===== config.mk =====
export PLATFORM = asap7
export DESIGN_NAME = npu_pool_requant
export DESIGN_NICKNAME = d
export VERILOG_FILES = /design/src/rtl/npu_pool_requant.sv
export SDC_FILE = /design/constraint.sdc
export NUM_CORES = 1
export LEC_CHECK = 0
export ABC_AREA = 1
export BUFFER_PORTS_ARGS = -buffer_cell BUFx2_ASAP7_75t_R
export CORE_ASPECT_RATIO = 0.8
export CORE_UTILIZATION = 30
export CORNER = TC
export CTS_CLUSTER_SIZE = 10
export DETAILED_ROUTE_END_ITERATION = 10
export PLACE_DENSITY = 0.45
export SLEW_MARGIN = 0
export SYNTH_ARGS = -nofsm -noshare
export SYNTH_HDL_FRONTEND = slang
export SYNTH_SLANG_ARGS = --single-unit

===== constraint.sdc =====
# times in ps, capacitances in fF
create_clock -name clk -period 1455 [get_ports clk]
set_clock_uncertainty 20 [all_clocks]
set_input_delay 291 -clock clk [delete_from_list [all_inputs] [get_ports clk]]
set_output_delay 291 -clock clk [all_outputs]
set_load 5 [all_outputs]

===== src/rtl/npu_pool_requant.sv =====
// npu_pool_requant: 2x2 max-pool, ReLU and requantization of signed accumulator
// rows into N-bit unsigned activations. Even rows are parked in a one-row line
// buffer (after the horizontal max). Odd rows are combined with it and emitted
// through a single output register.
// Optional build macro: NPU_POOL_ROUND_EN selects round-half-up requantization
// instead of a truncating right shift.
module npu_pool_requant #(
    parameter int W         = 8,
    parameter int N         = 2,
    parameter int BG        = 6,
    parameter int ROW_BEATS = 4,
    parameter int ROWS      = 28
) (
    input  logic                        clk,
    input  logic                        rst_n,
    input  logic [3:0]                  cfg_shift,
    input  logic                        s_valid,
    output logic                        s_ready,
    input  logic [W*(2*N+BG)-1:0]       s_data,
    output logic                        m_valid,
    input  logic                        m_ready,
    output logic [(W/2)*N-1:0]          m_data,
    output logic                        frame_done
);
    localparam int ACC_W = 2*N + BG;
    localparam int HW    = W / 2;
    localparam int QW    = ACC_W + 1;
    localparam int CW    = (ROW_BEATS > 1) ? $clog2(ROW_BEATS) : 1;
    localparam int RW    = (ROWS > 1) ? $clog2(ROWS) : 1;
    localparam int LB_D  = 1 << CW;
    localparam logic [CW-1:0] COL_LAST = CW'(ROW_BEATS - 1);
    localparam logic [RW-1:0] ROW_LAST = RW'(ROWS - 1);
    localparam logic [QW-1:0] QMAX     = QW'((1 << N) - 1);

    generate
        if ((ROWS % 2) != 0) begin : g_rows_odd
            $error("npu_pool_requant: ROWS must be even");
        end
        if ((W % 2) != 0) begin : g_w_odd
            $error("npu_pool_requant: W must be even");
        end
    endgenerate

    // Row parity is the whole state machine: even rows fill, odd rows emit.
    typedef enum logic {FILL = 1'b0, EMIT = 1'b1} state_e;

    // ReLU, right shift (optionally rounded) and saturation to 2^N-1.
    // The value is known positive past the ReLU, so the work is done unsigned
    // in ACC_W+1 bits where the rounding add cannot overflow.
    function automatic logic [N-1:0] requant(input logic signed [ACC_W-1:0] v,
                                             input logic [3:0] sh);
        logic [QW-1:0] mag;
        logic [QW-1:0] q;
        if (v[ACC_W-1] || (v == '0)) begin
            return '0;
        end
        mag = {1'b0, v};
`ifdef NPU_POOL_ROUND_EN
        if (sh != 4'd0) begin
            mag = mag + ({{ACC_W{1'b0}}, 1'b1} << (sh - 4'd1));
        end
`endif
        q = mag >> sh;
        if (q > QMAX) begin
            return QMAX[N-1:0];
        end
        return q[N-1:0];
    endfunction

    logic [CW-1:0]           col_q, col_d;
    logic [RW-1:0]           row_q, row_d;
    logic [3:0]              shift_frame_q, shift_frame_d;
    logic                    m_valid_q, m_valid_d;
    logic [HW*N-1:0]         m_data_q, m_data_d;
    logic                    last_q, last_d;
    logic signed [ACC_W-1:0] lb_q [LB_D][HW];
    logic signed [ACC_W-1:0] hmax [HW];
    logic signed [ACC_W-1:0] vmax [HW];
    state_e                  state;
    logic                    in_fire;

    assign state   = row_q[0] ? EMIT : FILL;
    assign in_fire = s_valid && s_ready;

    // Horizontal pair max of the incoming beat, and vertical max against the parked row.
    always_comb begin
        for (int j = 0; j < HW; j++) begin
            hmax[j] = ($signed(s_data[(2*j)*ACC_W +: ACC_W]) > $signed(s_data[(2*j+1)*ACC_W +: ACC_W]))
                      ? $signed(s_data[(2*j)*ACC_W +: ACC_W])
                      : $signed(s_data[(2*j+1)*ACC_W +: ACC_W]);
            vmax[j] = (lb_q[col_q][j] > hmax[j]) ? lb_q[col_q][j] : hmax[j];
        end
    end

    // Next-state: beat counters, frame shift latch and the output register.
    always_comb begin
        col_d         = col_q;
        row_d         = row_q;
        shift_frame_d = shift_frame_q;
        m_valid_d     = m_valid_q;
        m_data_d      = m_data_q;
        last_d        = last_q;
        if (in_fire) begin
            if (col_q == COL_LAST) begin
                col_d = '0;
                row_d = (row_q == ROW_LAST) ? '0 : row_q + RW'(1);
            end else begin
                col_d = col_q + CW'(1);
            end
            if ((col_q == '0) && (row_q == '0)) begin
                shift_frame_d = cfg_shift;
            end
        end
        if (in_fire && (state == EMIT)) begin
            m_valid_d = 1'b1;
            for (int j = 0; j < HW; j++) begin
                m_data_d[j*N +: N] = requant(vmax[j], shift_frame_q);
            end
            last_d = (row_q == ROW_LAST) && (col_q == COL_LAST);
        end else if (m_ready) begin
            m_valid_d = 1'b0;
        end
    end

    // Control and output registers; reset restarts the frame and drops any pending output.
    always_ff @(posedge clk or negedge rst_n) begin
        if (!rst_n) begin
            col_q         <= '0;
            row_q         <= '0;
            shift_frame_q <= '0;
            m_valid_q     <= 1'b0;
            m_data_q      <= '0;
            last_q        <= 1'b0;
        end else begin
            col_q         <= col_d;
            row_q         <= row_d;
            shift_frame_q <= shift_frame_d;
            m_valid_q     <= m_valid_d;
            m_data_q      <= m_data_d;
            last_q        <= last_d;
        end
    end

    // Line buffer: always written on an even row before the odd row reads it, so no reset.
    always_ff @(posedge clk) begin
        if (in_fire && (state == FILL)) begin
            for (int j = 0; j < HW; j++) begin
                lb_q[col_q][j] <= hmax[j];
            end
        end
    end

    // Outputs: EMIT only accepts when the single output slot is free or draining.
    always_comb begin
        s_ready = 1'b1;
        if (state == EMIT) begin
            s_ready = !m_valid_q || m_ready;
        end
    end

    assign m_valid    = m_valid_q;
    assign m_data     = m_data_q;
    assign frame_done = m_valid_q && m_ready && last_q;

endmodule


# Word-level counts from Yosys, hierarchy flattened
# Memories as Yosys holds them, arrays and structs flattened.
# Index checks and enable logic that the tools add are counted.
# classes
reduce_logical	22
magnitude_cmp	12
multipliers	0
n_shift	4
bitwise_logic	1
muxes	52
div	0
eq_ne	2
n_addsub	2
# ops
operator	n
10-bit greater-than comparator	8
10-bit 2-to-1 mux	8
11-bit by 2-bit greater-than comparator with 1-bit output (second input constant)	4
10-bit by 4-bit right shift with 11-bit output	4
10-bit zero test	4
2-bit 2-to-1 mux	17
1-bit 2-to-1 mux	26
1-bit logical AND	7
5-bit by 1-bit adder with 5-bit output (second input constant)	1
5-bit == test (second input constant)	1
5-bit zero test	1
1-bit logical OR	5
5-bit 2-to-1 mux	1
2-bit AND reduction	2
2-bit by 1-bit adder with 2-bit output (second input constant)	1
2-bit == test (second input constant)	1
2-bit zero test	1
2-bit nonzero test	1
1-bit zero test	1
1-bit NOT	1
# word_totals
n_memories	1
ram_bits	160
elab_cells	102
latchBits	0
regBits	21
output_inout_bits	11
romBits	0
# memory_table
name	words	word_bits	rd	rd_ports_with_merged_regs	wr	line_no	text
lb_q	4	40	1	0	1	76	logic signed [ACC_W-1:0] lb_q [LB_D][HW];

# Depth between registers and ports, before layout
# Gate-level depths: netlist (run 1).
# logic_depth
depth_word	12
mapped_depth	28

# Least setup slack after synthesis (run 1)
# Ideal clock, no wire load.
# synth_path
path_type	in2reg
from	in s_data[46]
to	reg m_data_q[4] (netlist: m_data[4])
path_slack_ps	626.5
setup_ps	23.7
required_time_ps	1411.3
arrival_ps	784.8
cell_stages	24
cell_sequence	BUFx6f -> XNOR2x2 -> NAND2x2 -> NOR2x2 -> NAND2x2 -> OR4x1 -> BUFx3 -> BUFx4f -> NAND3x1 -> NAND3x1 -> NAND2x1 -> NOR2x1 -> NAND2x1 -> NOR2x1 -> AOI21x1 -> BUFx6f -> OAI21x1 -> NOR2x1 -> OAI21x1 -> NAND2x1 -> OAI21x1 -> NAND2x2 -> NOR3x1 -> OAI21x1
# synth_via
elab_chain_cells	11
# synth_lines
element	line_no	text
from (decl)	19	input logic [W*(2*N+BG)-1:0] s_data,
10-bit greater-than comparator	88	hmax[j] = ($signed(s_data[(2*j)*ACC_W +: ACC_W]) > $signed(s_data[(2*j+1)*ACC_W +: ACC_W]))
10-bit 2-to-1 mux (*)	89	? $signed(s_data[(2*j)*ACC_W +: ACC_W])
10-bit greater-than comparator	91	vmax[j] = (lb_q[col_q][j] > hmax[j]) ? lb_q[col_q][j] : hmax[j];
10-bit 2-to-1 mux (*)	91	
10-bit by 4-bit right shift with 11-bit output	63	q = mag >> sh;
11-bit by 2-bit greater-than comparator with 1-bit output	64	if (q > QMAX) begin
1-bit 2-to-1 mux	64	
1-bit 2-to-1 mux	57	mag = {1'b0, v};
1-bit 2-to-1 mux	114	if (in_fire && (state == EMIT)) begin
2-bit 2-to-1 mux	67	return q[N-1:0];
2-bit 2-to-1 mux (*)	57	
to (signal assigned)	139	m_data_q <= m_data_d;
to (decl)	74	logic [HW*N-1:0] m_data_q, m_data_d;
# Every way passes the cells marked *; elsewhere a longest branch is shown, timed or not. The select of a mux whose other input is x is not followed.
# A chain may end at the register's enable or synchronous reset.

# Worst setup path in the final report (run 1)
# layout_path
from	in s_data[47]
to	reg m_data_q[4] (netlist: m_data[4])
# The elaborated chain is that of the path after synthesis.

==> summary.txt, run 1 <==
CP top delay family = simple AND/OR/NAND/NOR gates
Internal = 750 uW
Slew @ Worst Pin = 226 ps
Drt wl/cell = 2.28 um
Fin. Hold Viols = 0
Max-Cap Viols = 0
#FFs+latches synth = 181
Synth Flop Type = DFFHQNx1
Synth top area share = 20.3%
DRT iter0 DRCs = 261
Setup Crit Path Kind = input port to flop
First-pass GRT wire length = 8270 um
Ranking of synthesized cells by area = DFFHQNx1 20%, NOR2x1 12%, NAND2x1 8.8%
IO buf count = 98
Fin crit period = 970 ps
First-pass DRT Iterations = 5
R2R Setup Slk = 678 ps
Vias in the first global route = 15400
Synthesized area per cell = 0.111 sq um
Post-CTS sizing = 0
DRT Wirelength = 5400 um
Share of post-route cells with drive strength above 1 = 13.1%
RSZ-0062 raised after global routing = false
GR Layer Usage M2 = 19.0%
Clock Tree Root = BUFx8
Post-synthesis sequential area ratio = 23.7%
Setup Fix Bufs, Post-CTS = 0
Slew Limit Headroom = 29.5%
Crit-path slowest cell = OR4x1
GP Congestion = 0.552
Clock buffer depth = 2
Core Region = 759 sq um
Crit-path max FO = 16
Startpoint types = input port
Sw power = 761 uW
Power Dens Cells = 6130 mW/mm^2
HPWL Detailed = 4060 um
Crit. End Element = flop
Area Overhead vs Synth = 7.18%
Outcome = complete, no violations
CP required = 1490 ps
Mapped cell area = 230 sq um
VDD IR-drop max = 1510 uV
Sequential power share = 22.5%
Layout Utilization = 32.5%
Syn Inst Count = 2068
Largest net degree at the start of global routing = 51
Most common cell on crit path = OAI21x1
M3 usage = 14.5%
Top cells by count, synth = 369 x INVx1, 310 x NOR2x1, 231 x NAND2x1, 196 x AO21x1, 171 x AOI21x1
Cts-stage hold buffer count = 0
CP bufs+invs = 2
Final setup vio count = 0
Hold crit path type = flop to flop
ANT cells = 0
M4 Use GR = 1.80%
Net Sw Frac = 50.3%
Worst-path cell chain = BUFx2, XNOR2x2, NAND2x2, NOR2x2, NAND2x2, OR4x1, INVx5, OAI21x1, NAND3x1, NAND2x1, NOR2x1, NAND2x1, NOR2x1, AOI21x1, OAI21x1, NOR2x1, OAI21x1, NAND2x1, OAI21x1, NAND2x2, NOR3x1, OAI21x1
CTS tree = built
Hold_ws = 43.8 ps
Nets = 2217
I/O pins = 99
Sink Count = 181
Setup TNS = 0 ps
Clk pwr share = 11.7%
CTS clk-pin slew, worst paths = 15 ps
Total GRT Usage = 7.44%
Number of H-tree levels = 4
CP arrival = 1005 ps
Die width = 33.0 um
Remaining Overflow, GRT = 0
Synth cell types = 40
CTS Buf Count = 17
Rows = 91
Die area = 882 sq um
Max incr delay on CP = 101 ps
Antenna-violating nets left = 0
Synth Warn # = 1
Max Fclk = 1030 MHz
Most frequent cell after synthesis = INVx1
Number of remaining DRC errors = 0
Vias = 16500
Asr flop ratio synth = 11.6%
Count of pins over their slew limit = 0
Routed vias/inst = 6.94
GRT busiest layer = M2
Crit share post-route = 66.7%
Comb pwr share = 65.7%
LEAKAGE = 175 nW
Worst skew pair latency = 83 ps
Biggest area consumer among synthesized cells = DFFHQNx1
Die height = 26.8 um
Initial Util = 30.3%
cell usage in the layout, fill, tap and decap left out, drive strengths merged:
master,n
XNOR2,19
NAND3,85
NOR2,320
AND4,5
AND3,28
DFFHQN,160
TIEHI,21
BUF,128
AO21,196
AND2,43
OR2,4
OR4,4
AOI22,5
OR5,1
XOR2,23
MAJ,4
NAND2,247
NOR3,15
AOI221,2
OR3,8
AO22,26
AO221,35
INV,388
DFFASRHQN,21
OAI22,19
AOI21,171
AO31,1
CKINVDC,2
OAI21,149
OA21,12
worst paths after layout:
path,start,end,cells past startpoint
min,row_q[1]$_DFFE_PN0P_,row_q[1]$_DFFE_PN0P_,1
max,s_data[47],m_data[4]$_DFFE_PN0P_,22
max reg2reg,col_q[0]$_DFFE_PN0P_,m_data[3]$_DFFE_PN0P_,18
max in group asynchronous,rst_n,m_data[6]$_DFFE_PN0P_,1
min reg2reg,row_q[1]$_DFFE_PN0P_,row_q[1]$_DFFE_PN0P_,1
min in group asynchronous,rst_n,m_data[3]$_DFFE_PN0P_,1
registers in the layout (all words and copies together), names as in the netlist:
register and cells:
m_valid 1, lb_q 160, shift_frame_q 4, row_q 5, m_data 8, last_q 1, col_q 2
cell families (layout without fill, tap and decap cells):
kind of cell / Yosys count / in the layout / share of synthesized area [%]
compound gates: 616 / 616 / 29.7
xor+xnor: 42 / 42 / 2.94
fa+ha+maj: 4 / 4 / 0.228
buf+inv: 464 / 518 / 10.5
flops: 181 / 181 / 23.7
other cells: 1 / 21 / 0.0190
simple gates: 760 / 760 / 32.8
routing by layer:
metal	vias to the layer above	routed length, um
M7	-	0
M3	502	2510
M2	9109	2530
M5	0	76
M4	92	283
M6	0	0
M1	6749	-
cell type report:
class | instances | area (sq um)
fill | 3721 | 512
multi-input combinational | 1422 | 151
sequential | 181 | 54.6
clock buffer | 21 | 6.82
inverter | 379 | 16.8
clock inverter | 11 | 1.65
timing repair buffer | 107 | 7.93
tap | 228 | 6.65
tie | 21 | 0.919
power groups by stage:
stage / Combinational (mW) / Sequential (mW) / Clock (mW)
floorplan: 0.904 / 0.336 / 0
global placement: 0.992 / 0.346 / 0
detailed placement: 0.997 / 0.346 / 0
CTS: 1.00 / 0.342 / 0.180
global route: 1.05 / 0.346 / 0.185
finish: 0.993 / 0.341 / 0.177
through the flow:
stage | instance area [sq um] | total power [mW] | setup WS, ps | cells
6_report | 246 | 1.51 | 485 | 2370
5_1_grt | 246 | 1.58 | 453 | 2370
4_1_cts | 246 | 1.52 | 489 | 2370
3_5_place_dp | 238 | 1.34 | 410 | 2338
3_3_place_gp | 238 | 1.34 | 420 | 2338
2_1_floorplan | 231 | 1.24 | 626 | 2088
Note: power is estimated with default switching activity, not from simulation.
==> run 2: changes to the inputs <==
Settings changed: PLACE_DENSITY 0.45 to 0.47.
Clock period 1455 ps to 850 ps, I/O delays scaled along.
==> run 2 against run 1 <==
Core utilization is 0.090 points higher. Via count is 1.4% higher. Clock power is 51% higher. Count of clock-buffer cells in the layout is 3 lower. Final cell count is 0.63% higher. Combinational power is 73% higher. Largest cell class unchanged. Highest routed layer unchanged.
==> summary.txt, run 2 (synthesis gave the netlist of run 1 again) <==
Remaining Overflow, GRT = 0 (unchanged)
Setup Fix Bufs, Post-CTS = 0 (unchanged)
DRT Wirelength = 5370 um (-0.41%)
Largest net degree at the start of global routing = 57 (+12%)
Fin. Hold Viols = 0 (unchanged)
Drt wl/cell = 2.25 um (-1.0%)
Clock Tree Root = BUFx8
Hold crit path type = flop to flop
Sink Count = 181 (unchanged)
Cts-stage hold buffer count = 0 (unchanged)
Net Sw Frac = 50.9% (+0.55 points)
I/O pins = 99 (unchanged)
VDD IR-drop max = 2750 uV (+82%)
Most frequent cells in the layout = 368 x INVx1, 310 x NOR2x1, 231 x NAND2x1
Startpoint types = input port
IO buf count = 98 (unchanged)
Most flops, register = lb_q
First-pass DRT Iterations = 4 (-1)
Crit-path max FO = 10 (-6)
Area Overhead vs Synth = 7.47%
Number of remaining DRC errors = 0 (unchanged)
Vias = 16700 (+1.4%)
Die height = 26.8 um (unchanged)
ANT cells = 0 (unchanged)
Antenna-violating nets left = 0 (unchanged)
HPWL Detailed = 4130 um (+1.7%)
Crit share post-route = 88.5%
Share of post-route cells with drive strength above 1 = 13.7% (+0.60 points)
Initial Util = 30.3% (unchanged)
Setup Crit Path Kind = input port to flop
First-pass GRT wire length = 8190 um (-0.94%)
CP arrival = 787 ps (-219 ps)
Vias in the first global route = 15400 (+0.16%)
RSZ-0062 raised after global routing = false
Slew Limit Headroom = 34.2% (+4.7 points)
Setup TNS = 0 ps (unchanged)
CP required = 885 ps (-605 ps)
Power Dens Cells = 10400 mW/mm^2 (+69%)
Internal = 1.26 mW (+68%)
CTS Buf Count = 17 (unchanged)
Layout Utilization = 32.6% (+0.090 points)
Sw power = 1.31 mW (+72%)
Total GRT Usage = 7.34% (-0.098 points)
DRT iter0 DRCs = 270 (+3.4%)
M4 Use GR = 1.44% (-0.36 points)
Fin crit period = 752 ps
Number of flip-flops in the largest register = 160 (unchanged)
Post-CTS sizing = 0 (unchanged)
CTS tree = built
GRT busiest layer = M2
Fillers = 3661 (-1.6%)
Nets = 2232 (+0.68%)
Rows = 91 (unchanged)
Comb pwr share = 66.8% (+1.1 points)
Sequential power share = 22.8% (+0.3 points)
Clk pwr share = 10.4% (-1.3 points)
Most common cell after layout, fill and taps aside = INVx1
CTS clk-pin slew, worst paths = 17 ps (about the same)
Die area = 882 sq um (unchanged)
Pre-CTS setup slack = 19.4 ps (-391 ps)
Crit. End Element = flop
Worst skew pair latency = 84 ps (about the same)
Design Power = 2.57 mW (+70%)
Number of H-tree levels = 4 (unchanged)
M3 usage = 14.7% (+0.22 points)
Max Fclk = 1330 MHz
Final setup vio count = 0 (unchanged)
Die width = 33.0 um (unchanged)
Count of pins over their slew limit = 0 (unchanged)
GP Congestion = 0.560 (+1.5%)
Max-Cap Viols = 0 (unchanged)
Clock buffer depth = 2 (unchanged)
Core Region = 759 sq um (unchanged)
Routed vias/inst = 7.00 (+0.79%)
Slew @ Worst Pin = 211 ps (-15.1 ps)
Final worst slack = 98.0 ps (-387 ps)
LEAKAGE = 175 nW (about the same)
Outcome = complete, no violations
GR Layer Usage M2 = 18.4% (-0.58 points)
run 2: cell type report:
type                    count  area (sq um)  share of cell area, %
well taps                 228          6.65                   2.69
clock inverters            14          2.29                  0.926
tie cells                  21         0.919                  0.372
inverters                 379          16.8                   6.80
multi-input cells        1422           151                   61.1
repair buffers            122          9.42                   3.81
flip-flops and latches    181          54.6                   22.1
clock buffers              18          5.38                   2.18
run 2: stage by stage:
stage               cells  instance area, sq um  hold slack [ps]
finish               2385                   247             44.8
global route         2385                   247             46.0
CTS                  2385                   247             44.7
detailed placement   2353                   240             44.3
global placement     2353                   240             42.9
floorplan            2088                   231             40.6
run 2: worst paths after layout:
check | startpoint | endpoint | slack, ps | cells after the start
min in group asynchronous | rst_n | row_q[3]$_DFFE_PN0P_ | 81 | 1
setup reg to reg | col_q[0]$_DFFE_PN0P_ | m_data[6]$_DFFE_PN0P_ | 104 | 20
max in group asynchronous | rst_n | m_data[6]$_DFFE_PN0P_ | 694 | 1
setup / recovery | s_data[79] | m_data[6]$_DFFE_PN0P_ | 98 | 20
hold reg to reg | lb_q[2][29]$_DFFE_PP_ | lb_q[2][29]$_DFFE_PP_ | 45 | 2
hold / removal | lb_q[2][29]$_DFFE_PP_ | lb_q[2][29]$_DFFE_PP_ | 45 | 2
run 2: layer usage:
| layer | part of all wire (%) | wire (um) |
|---|---|---|
| M4 | 4.6 | 249 |
| M6 | 0 | 0 |
| M2 | 46 | 2480 |
| M3 | 48 | 2560 |
| M7 | 0 | 0 |
| M5 | 1.5 | 83 |
run 2: critical path, stage by stage:
cell and delay, ps:
BUFx2 19, XNOR2x2 31, AND3x1 27, NAND3x1 17, OR4x1 79, NAND2x2 63
NAND2x1 31, NAND2x2 30, XOR2x2 33, NOR2x1 16, NAND2x1 15, OAI21x1 51
NAND2x2 44, NOR2x1 31, OAI21x1 20, NAND2x1 26, NOR2x1 16, OAI21x1 21
NOR3x1 22, OAI21x1 14
run 2: power by group through the flow:
stage	Sequential, mW	Combinational (mW)	Clock (mW)
floorplan	0.575	1.55	0
global route	0.592	1.81	0.278
finish	0.584	1.72	0.267
CTS	0.585	1.73	0.270
detailed placement	0.593	1.72	0
global placement	0.592	1.71	0
==> run 3: changes to the inputs <==
Settings changed: ABC_AREA 1 to unset, GPL_ROUTABILITY_DRIVEN set to 0.
==> run 3 against run 2 <==
Sequential cell count stayed put. Via count shrank 7.4%. Synthesized cell count decreased by 17%.
==> summary.txt, run 3 <==
Vias in the first global route = 13700 (-11%)
Asr flop ratio synth = 11.6% (unchanged)
Hold_ws = 41.0 ps (-3.79 ps)
Max-Cap Viols = 0 (unchanged)
Reg2Reg Capture Point = m_data[6]$_DFFE_PN0P_
Most frequent cells in the layout = 246 x NAND2x1, 183 x OA21x2, 160 x DFFHQNx1
Fin cells = 2004 (-16%)
R2R Setup Slk = 134 ps (+31 ps)
DRT iter0 DRCs = 385 (+43%)
CTS Buf Count = 17 (unchanged)
Design Power = 2.23 mW (-13%)
HPWL Detailed = 3490 um (-15%)
Crit-path max FO = 15 (+5)
Die height = 25.1 um (-6.1%)
CTS clk-pin slew, worst paths = 15 ps (about the same)
Mapped cell area = 201 sq um (-13%)
Clock Tree Root = BUFx8
Die width = 30.9 um (-6.2%)
Top cells by count, synth = 246 x NAND2x1, 183 x OA21x2, 160 x DFFHQNx1, 160 x INVx1, 140 x AO21x1
Setup Crit Path Kind = input port to flop
Initial Util = 30.3% (about the same)
Crit share post-route = 87.1% (-1.3 points)
Max incr delay on CP = 70 ps (-8 ps)
Hold Crit Start = m_valid$_DFFE_PN0P_
Syn Inst Count = 1719 (-17%)
Synthesized area per cell = 0.117 sq um (+5.0%)
CTS tree = built
Area Overhead vs Synth = 8.74%
Startpoint types = input port
Final worst slack = 109 ps (+11.2 ps)
First-pass DRT Iterations = 4 (unchanged)
Synth Flop Type = DFFHQNx1
ANT cells = 0 (unchanged)
Worst skew pair latency = 84 ps (about the same)
Cts-stage hold buffer count = 0 (unchanged)
R2r worst-path depth = 16 (-20%)
Final instance area = 218 sq um (-12%)
Placed insts = 1972 (-16%)
Fin. Hold Viols = 0 (unchanged)
Biggest area consumer among synthesized cells = DFFHQNx1
Synth Warn # = 1 (unchanged)
Hold Path Depth = 1 (-1)
Drt wl/cell = 2.50 um (+11%)
Post-synthesis sequential area ratio = 27.2% (+3.5 points)
Vias = 15500 (-7.4%)
Die area = 777 sq um (-12%)
Most flops, register = lb_q
Number of flip-flops in the largest register = 160 (unchanged)
Rows = 85 (-6.6%)
I/O pins = 99 (unchanged)
VDD IR-drop max = 3400 uV (+24%)
Worst-path cell chain = BUFx2, XNOR2x2, OA211x2, OA211x2, NAND2x1, AO32x1, AND2x2, OR3x1, AND3x1, AND2x2, AOI221x1, OAI21x1, BUFx3, OR2x2, AND3x1, AO221x1, AO221x1, OA31x2
Max Fclk = 1350 MHz (+1.5%)
Ranking of synthesized cells by area = DFFHQNx1 23%, NAND2x1 11%, OA21x2 9.3%
CP top delay family = compound AO/OA/AOI/OAI gates
Setup TNS = 0 ps (unchanged)
Synth top area share = 23.3% (+3.0 points)
Final setup vio count = 0 (unchanged)
CP arrival = 777 ps (-10 ps)
Post-CTS sizing = 0 (unchanged)
Slew Limit Headroom = 30.5% (-3.7 points)
Largest net degree at the start of global routing = 77 (+35%)
Clock buffer depth = 2 (unchanged)
Crit-path slowest cell = AO32x1
Most common cell after layout, fill and taps aside = NAND2x1
CP bufs+invs = 2 (+1)
Sink Count = 181 (unchanged)
LEAKAGE = 175 nW (-0.24%)
Remaining Overflow, GRT = 0 (unchanged)
Most frequent cell after synthesis = NAND2x1
Synth cell types = 39 (-2.5%)
Count of pins over their slew limit = 0 (unchanged)
Number of remaining DRC errors = 0 (unchanged)
Pre-CTS setup slack = 36.0 ps (+16.6 ps)
Reg2reg start = col_q[0]$_DFFE_PN0P_
Core Region = 662 sq um (-13%)
Routed vias/inst = 7.71 (+10%)
Setup Fix Bufs, Post-CTS = 0 (unchanged)
CP required = 886 ps (about the same)
Number of H-tree levels = 4 (unchanged)
Share of post-route cells with drive strength above 1 = 37.1% (+23 points)
RSZ-0062 raised after global routing = false
Dpl cell area = 210 sq um (-12%)
Power Dens Cells = 10200 mW/mm^2 (-1.4%)
Antenna-violating nets left = 0 (unchanged)
Worst Hold End = m_valid$_DFFE_PN0P_
DRT Wirelength = 5000 um (-6.9%)
#FFs+latches synth = 181 (unchanged)
Nets = 1866 (-16%)
Layout Utilization = 33.0% (+0.40 points)
Crit. End Element = flop
Slew @ Worst Pin = 223 ps (+12.0 ps)
Fin crit period = 741 ps (-11.2 ps)
Outcome = complete, no violations
IO buf count = 98 (unchanged)
Total GRT Usage = 7.66% (+0.32 points)
First-pass GRT wire length = 7580 um (-7.5%)
Hold crit path type = flop to flop
## run 3: worst max-delay path by stage
stage	from	end	slack, ps	depth (start not counted)
floorplan	s_data[52]	m_data[5]$_DFFE_PN0P_	105	18
global placement	s_data[52]	m_data[5]$_DFFE_PN0P_	37	17
detailed placement	s_data[52]	m_data[5]$_DFFE_PN0P_	36	17
CTS	s_data[79]	m_data[6]$_DFFE_PN0P_	116	19
global route	s_data[26]	m_data[3]$_DFFE_PN0P_	92	18
finish	s_data[26]	m_data[3]$_DFFE_PN0P_	109	18
## run 3: cells by family after synthesis
| group | synth area share (%) |
|---|---|
| xor gates and xnor gates | 4.19 |
| AOI/OAI and AO/OA | 32.0 |
| other | 0.0218 |
| buffers and inverters | 7.61 |
| DFF | 27.2 |
| adders and majority gates | 0.981 |
| and+or+nand+nor | 28.0 |
## run 3: final cells by class
| class | count | area (sq um) |
|---|---|---|
| sequential | 181 | 54.6 |
| inverter | 160 | 7.01 |
| multi-input combinational | 1269 | 131 |
| tie | 21 | 0.919 |
| fill | 3197 | 444 |
| clock inverter | 11 | 2.06 |
| timing repair buffer | 128 | 10.2 |
| clock buffer | 21 | 6.42 |
| tap | 213 | 6.21 |
## run 3: metal layers
layer | GRT usage, % | routed length, um | share of wire [%]
M2 | 19.8 | 2350 | 47
M3 | 14.0 | 2240 | 45
M4 | 1.55 | 276 | 5.5
M5 | 2.05 | 132 | 2.6
M6 | 0 | 0 | 0
M7 | 0 | 0 | 0
## run 3: where the power goes
group          switching (mW)  internal (mW)
Clock                   0.122          0.170
Sequential             0.0893          0.463
Combinational           0.708          0.681
